[src/rtl/mem_bus_pkg.sv]
// Shared bus codes, state encoding and default widths for the memory-side line bus arbiter.
package mem_bus_pkg;

   localparam int unsigned ADDR2_BUS_SIZE_DEF = 14;
   localparam int unsigned DATA2_BUS_SIZE_DEF = 16;
   localparam int unsigned CTR2_BUS_SIZE_DEF  = 2;
   localparam int unsigned LINE_BEATS_DEF     = 8;
   localparam int unsigned MEM_TIMEOUT_DEF    = 255;

   localparam logic [1:0] C2_NOP        = 2'd0;
   localparam logic [1:0] C2_RESPONSE   = 2'd1;
   localparam logic [1:0] C2_READ_LINE  = 2'd2;
   localparam logic [1:0] C2_WRITE_LINE = 2'd3;

   typedef enum logic [2:0] {
      IDLE,
      CMD,
      TURN,
      WAIT,
      RBURST,
      DONE
   } state_e;

endpackage

[src/rtl/rr_arbiter2.sv]
// Two-way round-robin arbiter: on a tie, the requester that did not win last time is chosen.
module rr_arbiter2 (
   input  logic       clk,
   input  logic       RESET,
   input  logic [1:0] req,
   input  logic       take,
   output logic [1:0] gnt
);

   logic last_grant;

   always_comb begin
      gnt = req;
      if (req == 2'b11) begin
         gnt = last_grant ? 2'b01 : 2'b10;
      end
   end

   // Starts at 1 so requester 0 wins the first tie.
   always_ff @(posedge clk) begin
      if (RESET) begin
         last_grant <= 1'b1;
      end else if (take && (gnt != 2'b00)) begin
         last_grant <= gnt[1];
      end
   end

endmodule

[src/rtl/mem_bus_arbiter.sv]
// Shares the memory line bus between two requesters and sequences
// command, turnaround, response wait and the 8-beat read burst.
module mem_bus_arbiter
   import mem_bus_pkg::*;
#(
   parameter int unsigned ADDR2_BUS_SIZE = ADDR2_BUS_SIZE_DEF,
   parameter int unsigned DATA2_BUS_SIZE = DATA2_BUS_SIZE_DEF,
   parameter int unsigned CTR2_BUS_SIZE  = CTR2_BUS_SIZE_DEF,
   parameter int unsigned LINE_BEATS     = LINE_BEATS_DEF,
   parameter int unsigned MEM_TIMEOUT    = MEM_TIMEOUT_DEF
) (
   input  logic                      clk,
   input  logic                      RESET,
   input  logic [1:0]                req,
   input  logic [1:0]                cmd_wr,
   input  logic [ADDR2_BUS_SIZE-1:0] addr0,
   input  logic [ADDR2_BUS_SIZE-1:0] addr1,
   input  logic [DATA2_BUS_SIZE-1:0] wdata0,
   input  logic [DATA2_BUS_SIZE-1:0] wdata1,
   output logic [1:0]                gnt,
   output logic [2:0]                beat_idx,
   output logic [DATA2_BUS_SIZE-1:0] rdata,
   output logic                      rvalid,
   output logic                      done,
   output logic                      err,
   output logic [ADDR2_BUS_SIZE-1:0] mem_a,
   output logic [CTR2_BUS_SIZE-1:0]  mem_c_out,
   output logic [DATA2_BUS_SIZE-1:0] mem_d_out,
   output logic                      mem_drive,
   input  logic [CTR2_BUS_SIZE-1:0]  mem_c_in,
   input  logic [DATA2_BUS_SIZE-1:0] mem_d_in
);

   localparam int unsigned TMO_W = $clog2(MEM_TIMEOUT + 1);
   localparam logic [2:0]  LAST_BEAT = 3'(LINE_BEATS - 1);
   localparam logic [CTR2_BUS_SIZE-1:0] C_NOP   = CTR2_BUS_SIZE'(C2_NOP);
   localparam logic [CTR2_BUS_SIZE-1:0] C_RESP  = CTR2_BUS_SIZE'(C2_RESPONSE);
   localparam logic [CTR2_BUS_SIZE-1:0] C_READ  = CTR2_BUS_SIZE'(C2_READ_LINE);
   localparam logic [CTR2_BUS_SIZE-1:0] C_WRITE = CTR2_BUS_SIZE'(C2_WRITE_LINE);

   state_e           state;
   logic             cmd_is_wr;
   logic             sel;
   logic [TMO_W-1:0] tmo_cnt;
   logic [1:0]       arb_gnt;
   logic             take;

   assign take = (state == IDLE) && (req != 2'b00);

   rr_arbiter2 u_arb (
      .clk   (clk),
      .RESET (RESET),
      .req   (req),
      .take  (take),
      .gnt   (arb_gnt)
   );

   // The requester presents wdata for the beat_idx it sees, so forward it in the same cycle.
   assign mem_d_out = ((state == CMD) && cmd_is_wr) ? (sel ? wdata1 : wdata0) : '0;

   always_ff @(posedge clk) begin
      if (RESET) begin
         state     <= IDLE;
         gnt       <= 2'b00;
         rvalid    <= 1'b0;
         done      <= 1'b0;
         err       <= 1'b0;
         mem_drive <= 1'b0;
         mem_c_out <= C_NOP;
         mem_a     <= '0;
         beat_idx  <= 3'd0;
         rdata     <= '0;
         cmd_is_wr <= 1'b0;
         sel       <= 1'b0;
         tmo_cnt   <= '0;
      end else begin
         rvalid <= 1'b0;
         unique case (state)
            IDLE: begin
               if (take) begin
                  gnt       <= arb_gnt;
                  sel       <= arb_gnt[1];
                  cmd_is_wr <= arb_gnt[1] ? cmd_wr[1] : cmd_wr[0];
                  mem_a     <= arb_gnt[1] ? addr1 : addr0;
                  mem_c_out <= (arb_gnt[1] ? cmd_wr[1] : cmd_wr[0]) ? C_WRITE : C_READ;
                  mem_drive <= 1'b1;
                  beat_idx  <= 3'd0;
                  state     <= CMD;
               end
            end
            CMD: begin
               if (!cmd_is_wr || (beat_idx == LAST_BEAT)) begin
                  mem_drive <= 1'b0;
                  mem_c_out <= C_NOP;
                  beat_idx  <= 3'd0;
                  state     <= TURN;
               end else begin
                  beat_idx <= beat_idx + 3'd1;
               end
            end
            TURN: begin
               tmo_cnt <= '0;
               state   <= WAIT;
            end
            WAIT: begin
               if (mem_c_in == C_RESP) begin
                  if (cmd_is_wr) begin
                     done  <= 1'b1;
                     state <= DONE;
                  end else begin
                     rdata    <= mem_d_in;
                     rvalid   <= 1'b1;
                     beat_idx <= 3'd1;
                     state    <= RBURST;
                  end
               end else if (tmo_cnt == TMO_W'(MEM_TIMEOUT)) begin
                  done  <= 1'b1;
                  err   <= 1'b1;
                  state <= DONE;
               end else begin
                  tmo_cnt <= tmo_cnt + TMO_W'(1);
               end
            end
            RBURST: begin
               rdata  <= mem_d_in;
               rvalid <= 1'b1;
               if (beat_idx == LAST_BEAT) begin
                  beat_idx <= 3'd0;
                  done     <= 1'b1;
                  state    <= DONE;
               end else begin
                  beat_idx <= beat_idx + 3'd1;
               end
            end
            DONE: begin
               done  <= 1'b0;
               err   <= 1'b0;
               gnt   <= 2'b00;
               state <= IDLE;
            end
            default: state <= IDLE;
         endcase
      end
   end

endmodule

[config.mk]
export PLATFORM = ihp-sg13g2
export DESIGN_NAME = mem_bus_arbiter
export DESIGN_NICKNAME = d
export VERILOG_FILES = /design/src/rtl/mem_bus_pkg.sv /design/src/rtl/rr_arbiter2.sv /design/src/rtl/mem_bus_arbiter.sv
export SDC_FILE = /design/constraint.sdc
export NUM_CORES = 1
export LEC_CHECK = 0
export BUFFER_PORTS_ARGS = -buffer_cell sg13g2_buf_1
export CORE_UTILIZATION = 50
export DETAILED_ROUTE_END_ITERATION = 8
export PLACE_DENSITY = 0.85
export SLEW_MARGIN = 20
export SYNTH_ARGS = -nofsm -noshare
export SYNTH_HDL_FRONTEND = slang
export SYNTH_HIERARCHICAL = 1
export SYNTH_SLANG_ARGS = --single-unit
[constraint.sdc]
create_clock -name clk -period 1.4 [get_ports clk]
set_clock_uncertainty 0.1 [all_clocks]
set_input_delay 0.28 -clock clk [delete_from_list [all_inputs] [get_ports clk]]
set_output_delay 0.28 -clock clk [all_outputs]
set_load 0.01 [all_outputs]
[ihp-sg13g2_excerpts/config.mk]
# Some lines of ihp-sg13g2/config.mk
# A value set with ?= is a default, which the design's own settings replace.
export DONT_USE_CELLS += \
sg13g2_lgcp_1 \
sg13g2_sighold \
sg13g2_slgcp_1 \
sg13g2_dfrbp_2
export IO_PLACER_V ?= Metal2
export IO_PLACER_H ?= Metal3
export CORE_MARGIN ?= 17.5
export PLACE_DENSITY ?= 0.65
export MIN_ROUTING_LAYER    ?= Metal2
export MAX_ROUTING_LAYER    ?= Metal5
[ihp-sg13g2_excerpts/tech.lef]
# Some lines of ihp-sg13g2/lef/sg13g2_tech.lef
LAYER Metal2
  TYPE ROUTING ;
  DIRECTION VERTICAL ;
  PITCH 0.48 ;
  WIDTH 0.20 ;
END Metal2
LAYER Metal3
  TYPE ROUTING ;
  DIRECTION HORIZONTAL ;
  PITCH 0.42 ;
  WIDTH 0.20 ;
END Metal3
LAYER Metal4
  TYPE ROUTING ;
  DIRECTION VERTICAL ;
  PITCH 0.48 ;
  WIDTH 0.20 ;
END Metal4
LAYER Metal5
  TYPE ROUTING ;
  DIRECTION HORIZONTAL ;
  PITCH 0.42 ;
  WIDTH 0.20 ;
END Metal5
# Some lines of ihp-sg13g2/lef/sg13g2_stdcell.lef
SITE CoreSite
  CLASS CORE ;
  SIZE 0.48 BY 3.78 ;
END CoreSite
[ihp-sg13g2_excerpts/setRC.tcl]
# Some lines of ihp-sg13g2/setRC.tcl
# kohm/um and pF/um, for estimates until the routed wires are extracted.
set_layer_rc -layer Metal2 -resistance 2.53519E-03 -capacitance 1.69121E-04
set_layer_rc -layer Metal3 -resistance 1.54329E-03 -capacitance 1.82832E-04
set_layer_rc -layer Metal4 -resistance 6.31424E-04 -capacitance 1.66454E-04
set_layer_rc -layer Metal5 -resistance 6.84051E-04 -capacitance 8.57431E-05
set_wire_rc -signal -resistance 2.07259E-03 -capacitance 1.73072E-04
set_wire_rc -clock -resistance 2.48603E-03 -capacitance 1.44812E-04
[ihp-sg13g2_excerpts/cells.lib]
/* An excerpt, not the whole library; the values are those that the flow read. It holds, for a
   selection of cell families, the type with the most instances after synthesis (run 1). It also
   covers part of the worst setup path after synthesis (run 1). Some of that path's arcs have their
   delay table, with only the index points near the path's slews and loads. Other cells, attributes
   and tables are omitted. */
/* ihp-sg13g2/lib/sg13g2_stdcell_typ_1p20V_25C.lib */
library (sg13g2_stdcell_typ_1p20V_25C) {
  delay_model : table_lookup;
  capacitive_load_unit (1,pf);
  leakage_power_unit : "1pW";
  time_unit : "1ns";
  voltage_unit : "1V";
  input_threshold_pct_fall : 50;
  input_threshold_pct_rise : 50;
  nom_temperature : 25;
  nom_voltage : 1.2;
  output_threshold_pct_fall : 50;
  output_threshold_pct_rise : 50;
  slew_lower_threshold_pct_fall : 20;
  slew_lower_threshold_pct_rise : 20;
  slew_upper_threshold_pct_fall : 80;
  slew_upper_threshold_pct_rise : 80;
  operating_conditions (sg13g2_stdcell_typ_1p20V_25C) {
    process : 1;
    temperature : 25;
    voltage : 1.2;
  }
  lu_table_template (TIMING_DELAY_7x7ds1) {
    variable_1 : input_net_transition;
    variable_2 : total_output_net_capacitance;
  }
  cell (sg13g2_a21oi_1) {
    area : 9.072;
    cell_leakage_power : 114.477;
    pin (Y) {
      direction : "output";
      function : "!((A1*A2)+B1)";
      max_capacitance : 0.3;
    }
    pin (A1) {
      direction : "input";
      capacitance : 0.00301392;
    }
    pin (A2) {
      direction : "input";
      capacitance : 0.00304949;
    }
    pin (B1) {
      direction : "input";
      capacitance : 0.00287829;
    }
  }
  cell (sg13g2_buf_1) {
    area : 7.2576;
    pin (X) {
      direction : "output";
      function : "A";
      max_capacitance : 0.3;
      timing () {
        related_pin : "A";
        timing_sense : positive_unate;
        timing_type : combinational;
        cell_fall (TIMING_DELAY_7x7ds1) {
          index_1 ("0.0186, 0.0966");
          index_2 ("0.0234, 0.039, 0.0648");
          values ( \
            "0.107891, 0.142774, 0.200168", \
            "0.142136, 0.177085, 0.234525" \
          );
        }
      }
    }
    pin (A) {
      direction : "input";
      capacitance : 0.00226339;
    }
  }
  cell (sg13g2_buf_2) {
    area : 9.072;
    pin (X) {
      direction : "output";
      function : "A";
      max_capacitance : 0.6;
      timing () {
        related_pin : "A";
        timing_sense : positive_unate;
        timing_type : combinational;
        cell_fall (TIMING_DELAY_7x7ds1) {
          index_1 ("0.0186, 0.0966, 0.174");
          index_2 ("0.001, 0.0468");
          values ( \
            "0.0610477, 0.122568", \
            "0.0973287, 0.160149", \
            "0.121182, 0.185907" \
          );
        }
      }
    }
    pin (A) {
      direction : "input";
      capacitance : 0.00261926;
    }
  }
  cell (sg13g2_buf_8) {
    area : 23.5872;
    pin (X) {
      direction : "output";
      function : "A";
      max_capacitance : 2.4;
      timing () {
        related_pin : "A";
        timing_sense : positive_unate;
        timing_type : combinational;
        cell_fall (TIMING_DELAY_7x7ds1) {
          index_1 ("0.0186, 0.0966");
          index_2 ("0.001, 0.1872, 0.312");
          values ( \
            "0.0630408, 0.128584, 0.164302", \
            "0.100198, 0.166951, 0.202729" \
          );
        }
      }
    }
    pin (A) {
      direction : "input";
      capacitance : 0.00856578;
    }
  }
  cell (sg13g2_dfrbpq_1) {
    area : 48.9888;
    cell_leakage_power : 510.516;
    pin (Q) {
      direction : "output";
      function : "IQ";
      max_capacitance : 0.3;
      timing () {
        related_pin : "CLK";
        timing_sense : non_unate;
        timing_type : rising_edge;
        cell_fall (TIMING_DELAY_7x7ds1) {
          index_1 ("0.0186, 0.0966");
          index_2 ("0.001, 0.0234, 0.039");
          values ( \
            "0.154285, 0.209118, 0.243731", \
            "0.191894, 0.246853, 0.281603" \
          );
        }
      }
    }
    pin (CLK) {
      direction : "input";
      capacitance : 0.00276968;
    }
    pin (D) {
      direction : "input";
      capacitance : 0.00141962;
    }
    pin (RESET_B) {
      direction : "input";
      capacitance : 0.00508666;
    }
    ff (IQ,IQN) {
      clear : "RESET_B'";
      clocked_on : "CLK";
      next_state : "D";
    }
  }
  cell (sg13g2_nand2_1) {
    area : 7.2576;
    cell_leakage_power : 81.2456;
    pin (Y) {
      direction : "output";
      function : "!(A*B)";
      max_capacitance : 0.3;
    }
    pin (A) {
      direction : "input";
      capacitance : 0.00288593;
    }
    pin (B) {
      direction : "input";
      capacitance : 0.00297812;
    }
  }
  cell (sg13g2_nand3b_1) {
    area : 12.7008;
    pin (Y) {
      direction : "output";
      function : "!(!A_N*B*C)";
      max_capacitance : 0.3;
      timing () {
        related_pin : "C";
        timing_sense : negative_unate;
        timing_type : combinational;
        cell_fall (TIMING_DELAY_7x7ds1) {
          index_1 ("0.0186, 0.0966");
          index_2 ("0.001, 0.0234");
          values ( \
            "0.0602347, 0.196311", \
            "0.0852217, 0.226951" \
          );
        }
      }
    }
    pin (A_N) {
      direction : "input";
      capacitance : 0.00222256;
    }
    pin (B) {
      direction : "input";
      capacitance : 0.00297309;
    }
    pin (C) {
      direction : "input";
      capacitance : 0.00298984;
    }
  }
  cell (sg13g2_nor2_1) {
    area : 7.2576;
    pin (Y) {
      direction : "output";
      function : "!(A+B)";
      max_capacitance : 0.3;
      timing () {
        related_pin : "A";
        timing_sense : negative_unate;
        timing_type : combinational;
        cell_rise (TIMING_DELAY_7x7ds1) {
          index_1 ("0.0966, 0.174");
          index_2 ("0.001, 0.0234");
          values ( \
            "0.0656106, 0.20404", \
            "0.078468, 0.231196" \
          );
        }
      }
    }
    pin (A) {
      direction : "input";
      capacitance : 0.00304068;
    }
    pin (B) {
      direction : "input";
      capacitance : 0.00291906;
    }
  }
  cell (sg13g2_nor2b_1) {
    area : 9.072;
    pin (Y) {
      direction : "output";
      function : "!(A+!B_N)";
      max_capacitance : 0.3;
      timing () {
        related_pin : "A";
        timing_sense : negative_unate;
        timing_type : combinational;
        cell_rise (TIMING_DELAY_7x7ds1) {
          index_1 ("0.0186, 0.0966");
          index_2 ("0.001, 0.0234");
          values ( \
            "0.035322, 0.168088", \
            "0.0582541, 0.20336" \
          );
        }
      }
    }
    pin (A) {
      direction : "input";
      capacitance : 0.00292348;
    }
    pin (B_N) {
      direction : "input";
      capacitance : 0.00226593;
    }
  }
}
== Word level (Yosys, flattened, before mapping) ==
Index checks and enable logic that the tools add are counted.
Storage, ports and cells
  register bits: 55
  bits in latches: 0
  memory bits (writable): 0
  memory bits (read-only): 0
  input bits: 84
  word-level logic and storage cells: 103
  memories: 0
Cells by class
  add/sub/neg operators: 2
  multipliers: 0
  divide/modulo/power cells: 0
  order comparisons: 0
  eq/ne operators: 19
  shifts and indexed selects: 0
  muxes and demuxes: 44
  bitwise gates (word level): 0
  reductions and logical operators: 24
Operators by type and width (number)
  16-bit two-way mux: 4
  16-bit case mux with 2 select lines: 1
  3-bit two-way mux: 10
  8-bit two-way mux: 2
  8-bit case mux with 2 select lines: 1
  3-bit case mux with 5 select lines: 1
  14-bit two-way mux: 1
  2-bit nonzero test: 7
  1-bit two-way mux: 12
  2-bit inequality test, second input constant: 6
  3-bit case mux with 4 select lines: 1
  3-bit AND reduction: 4
  4-bit AND reduction: 3
  2-bit two-way mux: 5
  3-bit == test, second input constant: 3
  8-bit by 1-bit adder with 8-bit output, second input constant: 1
  8-bit == test, second input constant: 1
  2-bit case mux with 2 select lines: 2
  3-bit by 2-bit == test with 1-bit output, second input constant: 2
  3-bit inequality test, second input constant: 2
  1-bit case mux with 2 select lines: 3
  2-bit by 1-bit inequality test with 1-bit output, second input constant: 2
  2-bit AND reduction: 2
  4-bit nonzero test: 1
  other kinds (10): 12

== Depth between registers and ports, before layout ==
Gate-level depths: netlist (run 1).
  depth in word-level cells: 6
  gate-level depth with buffers: 8
  gate-level depth less buffers: 7

== Cells and area by module ==
The synthesis (run 1) kept the hierarchy.
Modules (own cells, without submodules)
  mem_bus_arbiter: instances 1, cells an instance 375, area each 5604.6 um^2
  rr_arbiter2: instances 1, cells an instance 9, area each 123.4 um^2

== Least setup slack after synthesis (run 1) ==
No wires, ideal clock.
  path type: register -> output
  start point: register state[2]
  end point: output mem_d_out[10]
  arrival: 0.776 ns
  required time: 1.020 ns
  slack: 0.244 ns
  stages on the path, launching flop included: 7
  buffers on the path: 3
  cell sequence: dfrbpq_1 -> buf_8 -> nor2b_1 -> nand3b_1 -> buf_2 -> buf_1 -> nor2_1
On the way
  longest elaborated chain between the ends: 3
RTL lines
  from (decl): RTL line mem_bus_arbiter.sv:41  | state_e state;
  from (signal assigned): RTL line mem_bus_arbiter.sv:63  | state <= IDLE;
  from (signal assigned): RTL line mem_bus_arbiter.sv:88  | state <= CMD;
  from (signal assigned): RTL line mem_bus_arbiter.sv:96  | state <= TURN;
  3-bit by 1-bit == test with 1-bit output: RTL line mem_bus_arbiter.sv:59  | assign mem_d_out = ((state == CMD) && cmd_is_wr) ? (sel ? wdata1 : wdata0) : '0;
  1-bit logical AND: RTL line mem_bus_arbiter.sv:59
  16-bit two-way mux: RTL line mem_bus_arbiter.sv:59
  to (decl): RTL line mem_bus_arbiter.sv:28  | output logic [DATA2_BUS_SIZE-1:0] mem_d_out,
Every way passes these cells.

== Worst setup path in the final report (run 1) ==
  start point: register state[0]
  end point: output mem_d_out[7]
The elaborated chain is that of the path after synthesis.

== Use of the excerpt's cells after synthesis (run 1) ==
Instances and area
  a21oi_1: number 58, area of all instances 526.2 um^2
  dfrbpq_1: number 54, area of all instances 2645.4 um^2
  nand2_1: number 48, area of all instances 348.4 um^2
  nor2_1: number 42, area of all instances 304.8 um^2
  nor2b_1: number 37, area of all instances 335.7 um^2
  buf_1: number 14, area of all instances 101.6 um^2
  buf_8: number 5, area of all instances 117.9 um^2
  nand3b_1: number 4, area of all instances 50.8 um^2
  buf_2: number 2, area of all instances 18.1 um^2
  other types (23): number 120, area of all instances 1279.1 um^2
  all cells: number 384, area of all instances 5728.0 um^2

== Cell delays on the worst setup path before layout (run 1) ==
No wires, ideal clock.
Start of the path
  path type: register -> output
  launch clock arrival: 0.0000 ns
Arcs
  dfrbpq_1: timing arc CLK->Q, edge in and out rise->fall, slew at the input 0.0000 ns, fanout 2, output load 0.0106 pF, cell delay 0.1688 ns
  buf_8: timing arc A->X, edge in and out fall->fall, slew at the input 0.0421 ns, fanout 10, output load 0.0267 pF, cell delay 0.0833 ns
  nor2b_1: timing arc A->Y, edge in and out fall->rise, slew at the input 0.0263 ns, fanout 2, output load 0.0061 pF, cell delay 0.0679 ns
  nand3b_1: timing arc C->Y, edge in and out rise->fall, slew at the input 0.0696 ns, fanout 1, output load 0.0026 pF, cell delay 0.0864 ns
  buf_2: timing arc A->X, edge in and out fall->fall, slew at the input 0.0556 ns, fanout 8, output load 0.0239 pF, cell delay 0.1094 ns
  buf_1: timing arc A->X, edge in and out fall->fall, slew at the input 0.0497 ns, fanout 10, output load 0.0307 pF, cell delay 0.1379 ns
  nor2_1: timing arc A->Y, edge in and out fall->rise, slew at the input 0.1017 ns, fanout 1, output load 0.0100 pF, cell delay 0.1225 ns
At the end point
  arrival: 0.7761 ns
  required time: 1.0200 ns
  slack: 0.2439 ns

==> impl_metrics.csv, run 1 <==
group,metric,value,unit
run_status,outcome,"finished, violations left",
run_status,violations,"setup timing",
setup_path,cpMaxStageDelayCell,"dfrbpq_2",
job,max_cap_violations,0,
setup_path,required,1020,ps
cells_and_area,areaGrowthSynthToFinish,29.3,%
cells_and_area,stdcell_area,7400,um^2
min_path,hold_class,"in -> reg",
setup_path,timing.critical_path.buf_inv,3,
cts,hold_buffers,0,
setup_path,critPathLaunchType,"flop",
global_route,grt_pass1_vias,3074,
cells_and_area,nFillCells,574,
pwr,leakagePower,0.248,uW
timing,clock.fmax,711,MHz
cells_and_area,diodes,0,
cts,clkLatencyLatePin,230,ps
place,gp_congestion,0.528,
timing,setup_ws,-6.32,ps
setup_path,worstPathCellList,"nor2b_2 > nand3b_1 > buf_2 > buf_8 > nor2_2 > buf_2",
global_route,grt_antenna_before_repair,0,
cts,cts_tree,"done",
pwr,vdd_drop_max,10.8,mV
cts,cts_sinks,54,
floorplanning,dieArea,20200,um^2
timing,finalSetupViolCount,3,
global_route,overflow,0,
setup_path,critical_path_class,"reg -> out",
drt,vias,3198,
place,port_buffers,140,
global_route,grt_pass1_wl,19.6,mm
floorplanning,die_y,142,um
timing,fin_crit_sh,100,%
timing,hold_viol_final,0,
floorplanning,die_w,142,um
setup_path,crit_fanout,8,
floorplanning,placementRows,27,
cts,htree_levels,3,
drt,wire_per_inst,21.3,um
setup_path,endpoint_kind,"output pin",
yosys,ys_seq_area_share,46.2,%
global_route,grt_max_degree,9,
drt,vias_per_cell,5.28,
cts,cts-root-buf,"buf_4",
setup_path,crit_family,"buffers and inverters",
yosys,yosys_register_bits,54,
floorplanning,pin_count,141,
timing,drv_fanout,0,
yosys,yosysWarnings,4,
place,placed_area,7130,um^2
yosys,avgSynthCellArea,14.9,um^2
pwr,p_per_area,616,nW/um^2
min_path,holdPathStages,3,
timing,rsz0062_at_grt,"true",
floorplanning,start_util,52.7,%
cts,numCtsBuffers,9,
timing,period_minus_slack,1410,ps
timing,max_slew.worst_pin.slew,195,ps
yosys,yosysUniqueCellTypes,32,
setup_path,cp.depth,6,
drt,first_iter_violations,146,
drt,routed_wl,12.9,mm
yosys,netlist_area,5730,um^2
yosys,postSynthCellCount,384,
drt,drc,0,
drt,first_pass_iters,4,
setup_path,slowest_delay,200,ps
place,dp_hpwl,10.9,mm
cts,path_clk_slew,50,ps
pwr,power,4560,uW
global_route,gr-usage-all-layers,8.54,%
setup_path,reg2reg_depth,8,
timing,slew_viol_final,0,
setup_path,cp_common_cell,"buf_2",
drt,drt.antenna.violating_nets,0,
cells_and_area,drive_gt1_share,11.6,%
floorplanning,tap_cells,0,
setup_path,cp_data_arrival_time,1030,ps
cells_and_area,nets,690,
floorplanning,coreArea,10900,um^2
cts,clockBufferDepth,2,
timing,slew_headroom,92.2,%
layout by cell type (no fill, tap or decap), types with 13 or more instances in the layout:
cell / synthesis / routed
buf_1: 14 / 161
a21oi_1: 58 / 58
tiehi: 2 / 54
dfrbpq_1: 54 / 52
nand2_1: 48 / 48
nor2b_1: 37 / 36
nor2_1: 42 / 33
o21ai_1: 26 / 26
buf_2: 2 / 18
nand2b_1: 13 / 13
buf_4: 4 / 13
sequential cells by signal (all words and copies together), names as in the netlist:
signal,cells
err,1
rdata,16
u_arb/last_grant,1
rvalid,1
mem_c_out,1
beat_idx,3
tmo_cnt,8
cmd_is_wr,1
done,1
sel,1
state,3
gnt,2
mem_drive,1
mem_a,14
final timing paths:
check	start	endpoint	slack, ps
max	state[0]	mem_d_out[7]	-6
min	mem_d_in[0]	rdata[0]	120
max reg2reg	state[0]	state[0]	70
min reg2reg	err	err	190
layout make-up:
type                    instances  area (um^2)  share of cell area, %
multi-input cells             294         2720                   36.7
flip-flops and latches         54         2650                   35.8
repair buffers                185         1460                   19.7
tie cells                      54          392                   5.29
clock buffers                   9          131                   1.76
inverters                       8         43.5                  0.588
clock inverters                 2         10.9                  0.147
per-layer routing:
layer / up-vias / track usage (%) / routed length [um]
Metal1: 1711 / - / -
Metal2: 1405 / 22.8 / 7120
Metal3: 82 / 12.5 / 5440
Metal4: 0 / 0 / 355
Metal5: - / 0 / 0
report_power, final:
group          switching, uW  internal [uW]  total [uW]
Sequential               132           2490        2620
Combinational            799            581        1380
Clock                    317            241         559
cell families after synthesis:
| logic type | after synthesis | share of synthesized area, % |
|---|---|---|
| flops | 54 | 46.2 |
| other cells | 2 | 0.253 |
| mux | 2 | 0.634 |
| compound gates | 102 | 17.7 |
| buf+inv | 34 | 6.72 |
| simple gates | 190 | 28.5 |
synthesized netlist by cell type (all sizes together):
master	instances	share of area (%)
a21oi	68	12
nand2	59	8.2
dfrbpq	54	46
nor2	45	5.9
nor2b	37	5.9
buf	26	6.0
o21ai	26	4.1
nand2b	13	2.1
nand3	12	1.9
inv	8	0.76
and2	6	0.95
a21o	4	0.89
nand3b	4	0.89
nor3	4	0.76
a221oi	3	0.76
and3	2	0.44
and4	2	0.51
mux2	2	0.63
nor4	2	0.38
or2	2	0.32
tiehi	2	0.25
a22oi	1	0.19
nand4	1	0.19
or3	1	0.22
timing repair:
action / CTS / global route
resized for setup: 16 / 11
pin swaps: 0 / 6
setup endpoints to repair: 15 / 31
setup buffers: 3 / 4
worst register-to-register path, stage delays in order (launching register included):
cell and delay (ps):
dfrbpq_2 190, buf_1 80, buf_1 130, nand2b_1 150, nor2_2 130, buf_1 100
a22oi_1 100, nand2_2 70, mux2_1 160
through the flow:
step           instances  TNS (ps)  worst slack (ps)  hold slack [ps]  util, %
2_1_floorplan        436         0               244              170        -
3_3_place_gp         586         0               139              177     65.5
3_5_place_dp         588     -45.9             -19.6              182     65.6
4_1_cts              602     -7.21             -4.34              109     67.5
5_1_grt              606     -1320             -93.5             98.8     68.1
6_report             606     -11.8             -6.32              118     68.1
Power figures use the tool's default switching activity.
==> inputs of run 2 (changes only) <==
--- a/config.mk
+++ b/config.mk
@@ -14,3 +14,4 @@
 export SYNTH_HDL_FRONTEND = slang
 export SYNTH_HIERARCHICAL = 1
 export SYNTH_SLANG_ARGS = --single-unit
+export TNS_END_PERCENT = 50
==> impl_metrics.csv, run 2 (same netlist as run 1, synthesis figures left out) <==
group,metric,value,unit
global_route,grt_pass1_vias,3074,
timing,slew_viol_final,0,
setup_path,cp_data_arrival_time,1030,ps
timing,fin_crit_sh,100,%
place,port_buffers,140,
cells_and_area,top_regs,"rdata: 16 flops, mem_a: 14 flops, tmo_cnt: 8 flops",
global_route,grt_max_degree,9,
place,gp_congestion,0.528,
timing,max_slew.worst_pin.slew,198,ps
cells_and_area,final_cells,603,
cells_and_area,top_register,"rdata",
floorplanning,die_w,142,um
run_status,outcome,"finished, violations left",
setup_path,crit_fanout,8,
timing,slew_headroom,92.1,%
cts,cts_sinks,54,
cells_and_area,diodes,0,
min_path,hold_class,"in -> reg",
floorplanning,pin_count,141,
global_route,overflow,0,
cts,clkLatencyLatePin,230,ps
global_route,gr-usage-all-layers,8.54,%
floorplanning,coreArea,10900,um^2
floorplanning,die_y,142,um
timing,setup_ws,-5.65,ps
cts,cts_tree,"done",
run_status,violations,"setup timing",
setup_path,crit_start,"state[0]",
floorplanning,placementRows,27,
min_path,worstHoldStart,"mem_d_in[0]",
timing,drv_fanout,0,
drt,first_pass_iters,4,
drt,drt.antenna.violating_nets,0,
timing,finalSetupViolCount,2,
setup_path,critPathLaunchType,"flop",
cells_and_area,areaGrowthSynthToFinish,28.9,%
drt,vias_per_cell,5.26,
cells_and_area,drive_gt1_share,11.6,%
cts,numCtsBuffers,9,
global_route,grt_antenna_before_repair,0,
drt,drc,0,
place,dp.cells,588,
setup_path,rr_startpoint,"state[0]",
floorplanning,start_util,52.7,%
cells_and_area,mostFrequentLayoutCell,"buf_1",
cts,cts-root-buf,"buf_4",
floorplanning,tap_cells,0,
pwr,leakagePower,0.249,uW
cells_and_area,final_cell_mix,"buf_1 (158), a21oi_1 (58), tiehi (54)",
timing,setup-tns-final,-10.1,ps
drt,wire_per_inst,21.4,um
cts,clockBufferDepth,2,
drt,routed_wl,12.9,mm
drt,first_iter_violations,193,
job,max_cap_violations,0,
pwr,p_per_area,616,nW/um^2
setup_path,critical_path_class,"reg -> out",
cells_and_area,nets,687,
timing,clock.fmax,711,MHz
cells_and_area,nFillCells,577,
timing,rsz0062_at_grt,"true",
global_route,grt_pass1_wl,19.6,mm
drt,vias,3171,
cells_and_area,largest_reg_flops,16,
setup_path,endpoint_kind,"output pin",
floorplanning,dieArea,20200,um^2
setup_path,required,1020,ps
timing,period_minus_slack,1410,ps
cts,path_clk_slew,50,ps
timing,hold_viol_final,0,
place,dp_hpwl,10.9,mm
cts,htree_levels,3,
pwr,vdd_drop_max,10.7,mV
run 2: cell types whose count changed in the layout (fill, tap and decap cells not counted):
cell / change
buf_1: -3
run 2: worst max-delay path, stage by stage (launching register included):
cell,delay (ps)
dfrbpq_2,200
nor2b_2,110
nand3b_1,120
buf_2,120
buf_8,90
nor2_2,60
buf_2,90
run 2: timing repair:
action,4_1_cts,5_1_grt
setup buffers,3,1
gates cloned,0,0
pin swaps,0,5
gates resized for setup,16,11
hold buffers,0,0
setup endpoints to repair,15,31
run 2: final timing paths:
| kind | endpoint | slack (ps) | depth (start not counted) |
|---|---|---|---|
| setup reg to reg | state[0] | 90 | 7 |
| hold reg to reg | err | 190 | 2 |
| hold / removal | rdata[0] | 120 | 3 |
| setup / recovery | mem_d_out[7] | -6 | 6 |
run 2: layer usage:
layer / vias up / track usage, % / wire, um
Metal3: 81 / 12.5 / 5400
Metal5: - / 0 / 0
Metal2: 1386 / 22.8 / 7090
Metal4: 0 / 0 / 403
Metal1: 1704 / - / -
run 2: layout make-up:
| type | instances | area, um^2 | share of cell area [%] |
|---|---|---|---|
| clock buffer | 9 | 131 | 1.77 |
| multi-input combinational | 294 | 2720 | 36.8 |
| timing repair buffer | 182 | 1440 | 19.5 |
| clock inverter | 2 | 10.9 | 0.147 |
| sequential | 54 | 2650 | 35.9 |
| tie | 54 | 392 | 5.31 |
| inverter | 8 | 43.5 | 0.590 |
run 2: stage by stage:
| stage | hold WS [ps] | setup slack, ps | utilization (%) | area (um^2) | total power (uW) |
|---|---|---|---|---|---|
| 2_1_floorplan | 170 | 244 | - | 6110 | 3610 |
| 3_3_place_gp | 177 | 139 | 65.5 | 7120 | 3900 |
| 3_5_place_dp | 182 | -19.6 | 65.6 | 7130 | 3960 |
| 4_1_cts | 109 | -4.34 | 67.5 | 7340 | 4540 |
| 5_1_grt | 98.8 | -93.5 | 67.9 | 7380 | 4820 |
| 6_report | 118 | -5.65 | 67.9 | 7380 | 4550 |
run 2: power by group:
part | total (uW) | switching [uW] | internal (uW)
Clock | 555 | 313 | 241
Combinational | 1380 | 795 | 580
Sequential | 2620 | 131 | 2490
==> inputs of run 3 (changes only) <==
--- a/config.mk
+++ b/config.mk
@@ -6,9 +6,10 @@
 export NUM_CORES = 1
 export LEC_CHECK = 0
 export BUFFER_PORTS_ARGS = -buffer_cell sg13g2_buf_1
-export CORE_UTILIZATION = 50
+export CORE_UTILIZATION = 51
+export CTS_BUF_LIST = sg13g2_buf_4 sg13g2_buf_8
 export DETAILED_ROUTE_END_ITERATION = 8
-export PLACE_DENSITY = 0.85
+export PLACE_DENSITY = 0.86
 export SLEW_MARGIN = 20
 export SYNTH_ARGS = -nofsm -noshare
 export SYNTH_HDL_FRONTEND = slang
==> impl_metrics.csv, run 3 (same netlist as run 1, synthesis figures left out) <==
group,metric,value,unit
run_status,outcome,"finished, violations left",
run_status,violations,"setup timing",
cells_and_area,final_cells,607,
timing,drv_fanout,0,
drt,first_iter_violations,187,
floorplanning,pin_count,141,
cts,hold_buffers,0,
global_route,gr-usage-all-layers,8.91,%
pwr,vdd_drop_max,4.52,mV
cells_and_area,stdcell_area,7450,um^2
setup_path,cpMaxStageDelayCell,"dfrbpq_2",
setup_path,slowest_delay,200,ps
global_route,grt_max_degree,9,
min_path,hold_class,"in -> reg",
drt,first_pass_iters,4,
global_route,grt_use_metal3,12.4,%
drt,vias_per_cell,5.34,
place,dp_hpwl,11.0,mm
setup_path,crit_family,"buffers and inverters",
setup_path,critPathLaunchType,"flop",
floorplanning,die_w,141,um
floorplanning,placementRows,27,
cells_and_area,nets,691,
timing,slew_headroom,92.1,%
global_route,use_metal2,24.5,%
timing,clock.fmax,714,MHz
timing,max_slew.worst_pin.slew,197,ps
global_route,grt_pass1_wl,19.9,mm
cts,clockBufferDepth,2,
timing,fin_crit_sh,100,%
floorplanning,start_util,53.1,%
cells_and_area,multi_input_area,2740,um^2
place,gp_congestion,0.528,
global_route,grt_antenna_before_repair,0,
drt,drc,0,
global_route,grt.busiest_layer,"Metal2",
cts,cts_sinks,54,
drt,vias,3242,
setup_path,cp_data_arrival_time,1020,ps
global_route,metal4_usage,0.211,%
pwr,leakagePower,0.246,uW
cells_and_area,top_register,"rdata",
setup_path,endpoint_kind,"output pin",
drt,wire_per_inst,22.3,um
floorplanning,tap_cells,0,
job,max_cap_violations,0,
cts,clkLatencyLatePin,230,ps
cells_and_area,regArea,2650,um^2
setup_path,crit_fanout,8,
cts,htree_levels,3,
floorplanning,die_y,141,um
floorplanning,coreArea,10800,um^2
cells_and_area,top_regs,"rdata: 16 flops, mem_a: 14 flops, tmo_cnt: 8 flops",
timing,rsz0062_at_grt,"true",
timing,hold_viol_final,0,
setup_path,critical_path_class,"reg -> out",
cells_and_area,final_cell_mix,"buf_1 (157), a21oi_1 (58), tiehi (54)",
setup_path,worstPathCellList,"nor2b_2 > nand3b_1 > buf_4 > buf_8 > nor2_1 > buf_2",
timing,setup_ws,-0.516,ps
cells_and_area,diodes,0,
global_route,overflow,0,
cells_and_area,areaGrowthSynthToFinish,30.0,%
floorplanning,dieArea,19900,um^2
place,placed_area,7090,um^2
cts,numCtsBuffers,9,
cells_and_area,largest_reg_flops,16,
timing,slew_viol_final,0,
cells_and_area,mostFrequentLayoutCell,"buf_1",
cts,cts_tree,"done",
place,port_buffers,140,
cts,cts-root-buf,"buf_4",
setup_path,required,1020,ps
timing,period_minus_slack,1400,ps
setup_path,timing.critical_path.buf_inv,3,
cells_and_area,nFillCells,537,
cells_and_area,drive_gt1_share,13.0,%
cts,path_clk_slew,50,ps
pwr,p_per_area,619,nW/um^2
drt,routed_wl,13.5,mm
drt,drt.antenna.violating_nets,0,
global_route,grt_pass1_vias,3065,
place,dp.cells,587,
timing,finalSetupViolCount,1,
## run 3: timing repair
| action | CTS | global route |
|---|---|---|
| gates cloned | 0 | 0 |
| endpoints found under the setup margin | 16 | 60 |
| gates resized for setup | 17 | 25 |
| setup buffers | 3 | 6 |
| pin swaps | 0 | 3 |
## run 3: worst paths after layout
| kind | slack (ps) | start | depth (start not counted) | endpoint |
|---|---|---|---|---|
| worst min-delay path | 120 | mem_d_in[5] | 3 | rdata[5] |
| worst max-delay path | -0.5 | state[0] | 6 | mem_d_out[14] |
| worst min register to register | 190 | done | 2 | done |
| worst max register to register | 50 | state[0] | 8 | state[0] |
## run 3: stage by stage
stage	setup TNS [ps]	setup WS [ps]	utilization, %	hold WS [ps]	power (uW)
6_report	-0.516	-0.516	69.1	115	4610
4_1_cts	-6.49	-6.49	67.8	108	4510
3_3_place_gp	0	105	65.8	176	3870
3_5_place_dp	0	13.0	65.8	181	3930
5_1_grt	-1350	-86.8	69.1	90.1	4840
2_1_floorplan	0	244	-	170	3610
## run 3: cell type report
type | instances | area share (%)
multi-input cells | 294 | 36.8
clock inverters | 2 | 0.146
flip-flops and latches | 54 | 35.6
inverters | 8 | 0.585
clock buffers | 9 | 1.75
tie cells | 54 | 5.26
repair buffers | 186 | 19.9
## run 3: power by group
part           internal (uW)  switching [uW]
Combinational            602             829
Clock                    242             319
Sequential              2490             129
Total                   3330            1280
## run 3: metal layers
metal   wire length, um  vias up
Metal1                -     1721
Metal2             7370     1405
Metal3             5540      116
Metal4              632        0
Metal5                0        -
## run 3: worst min-delay path, stage by stage
cell and delay (ps):
buf_1 60, nand2_2 30, a21oi_2 50
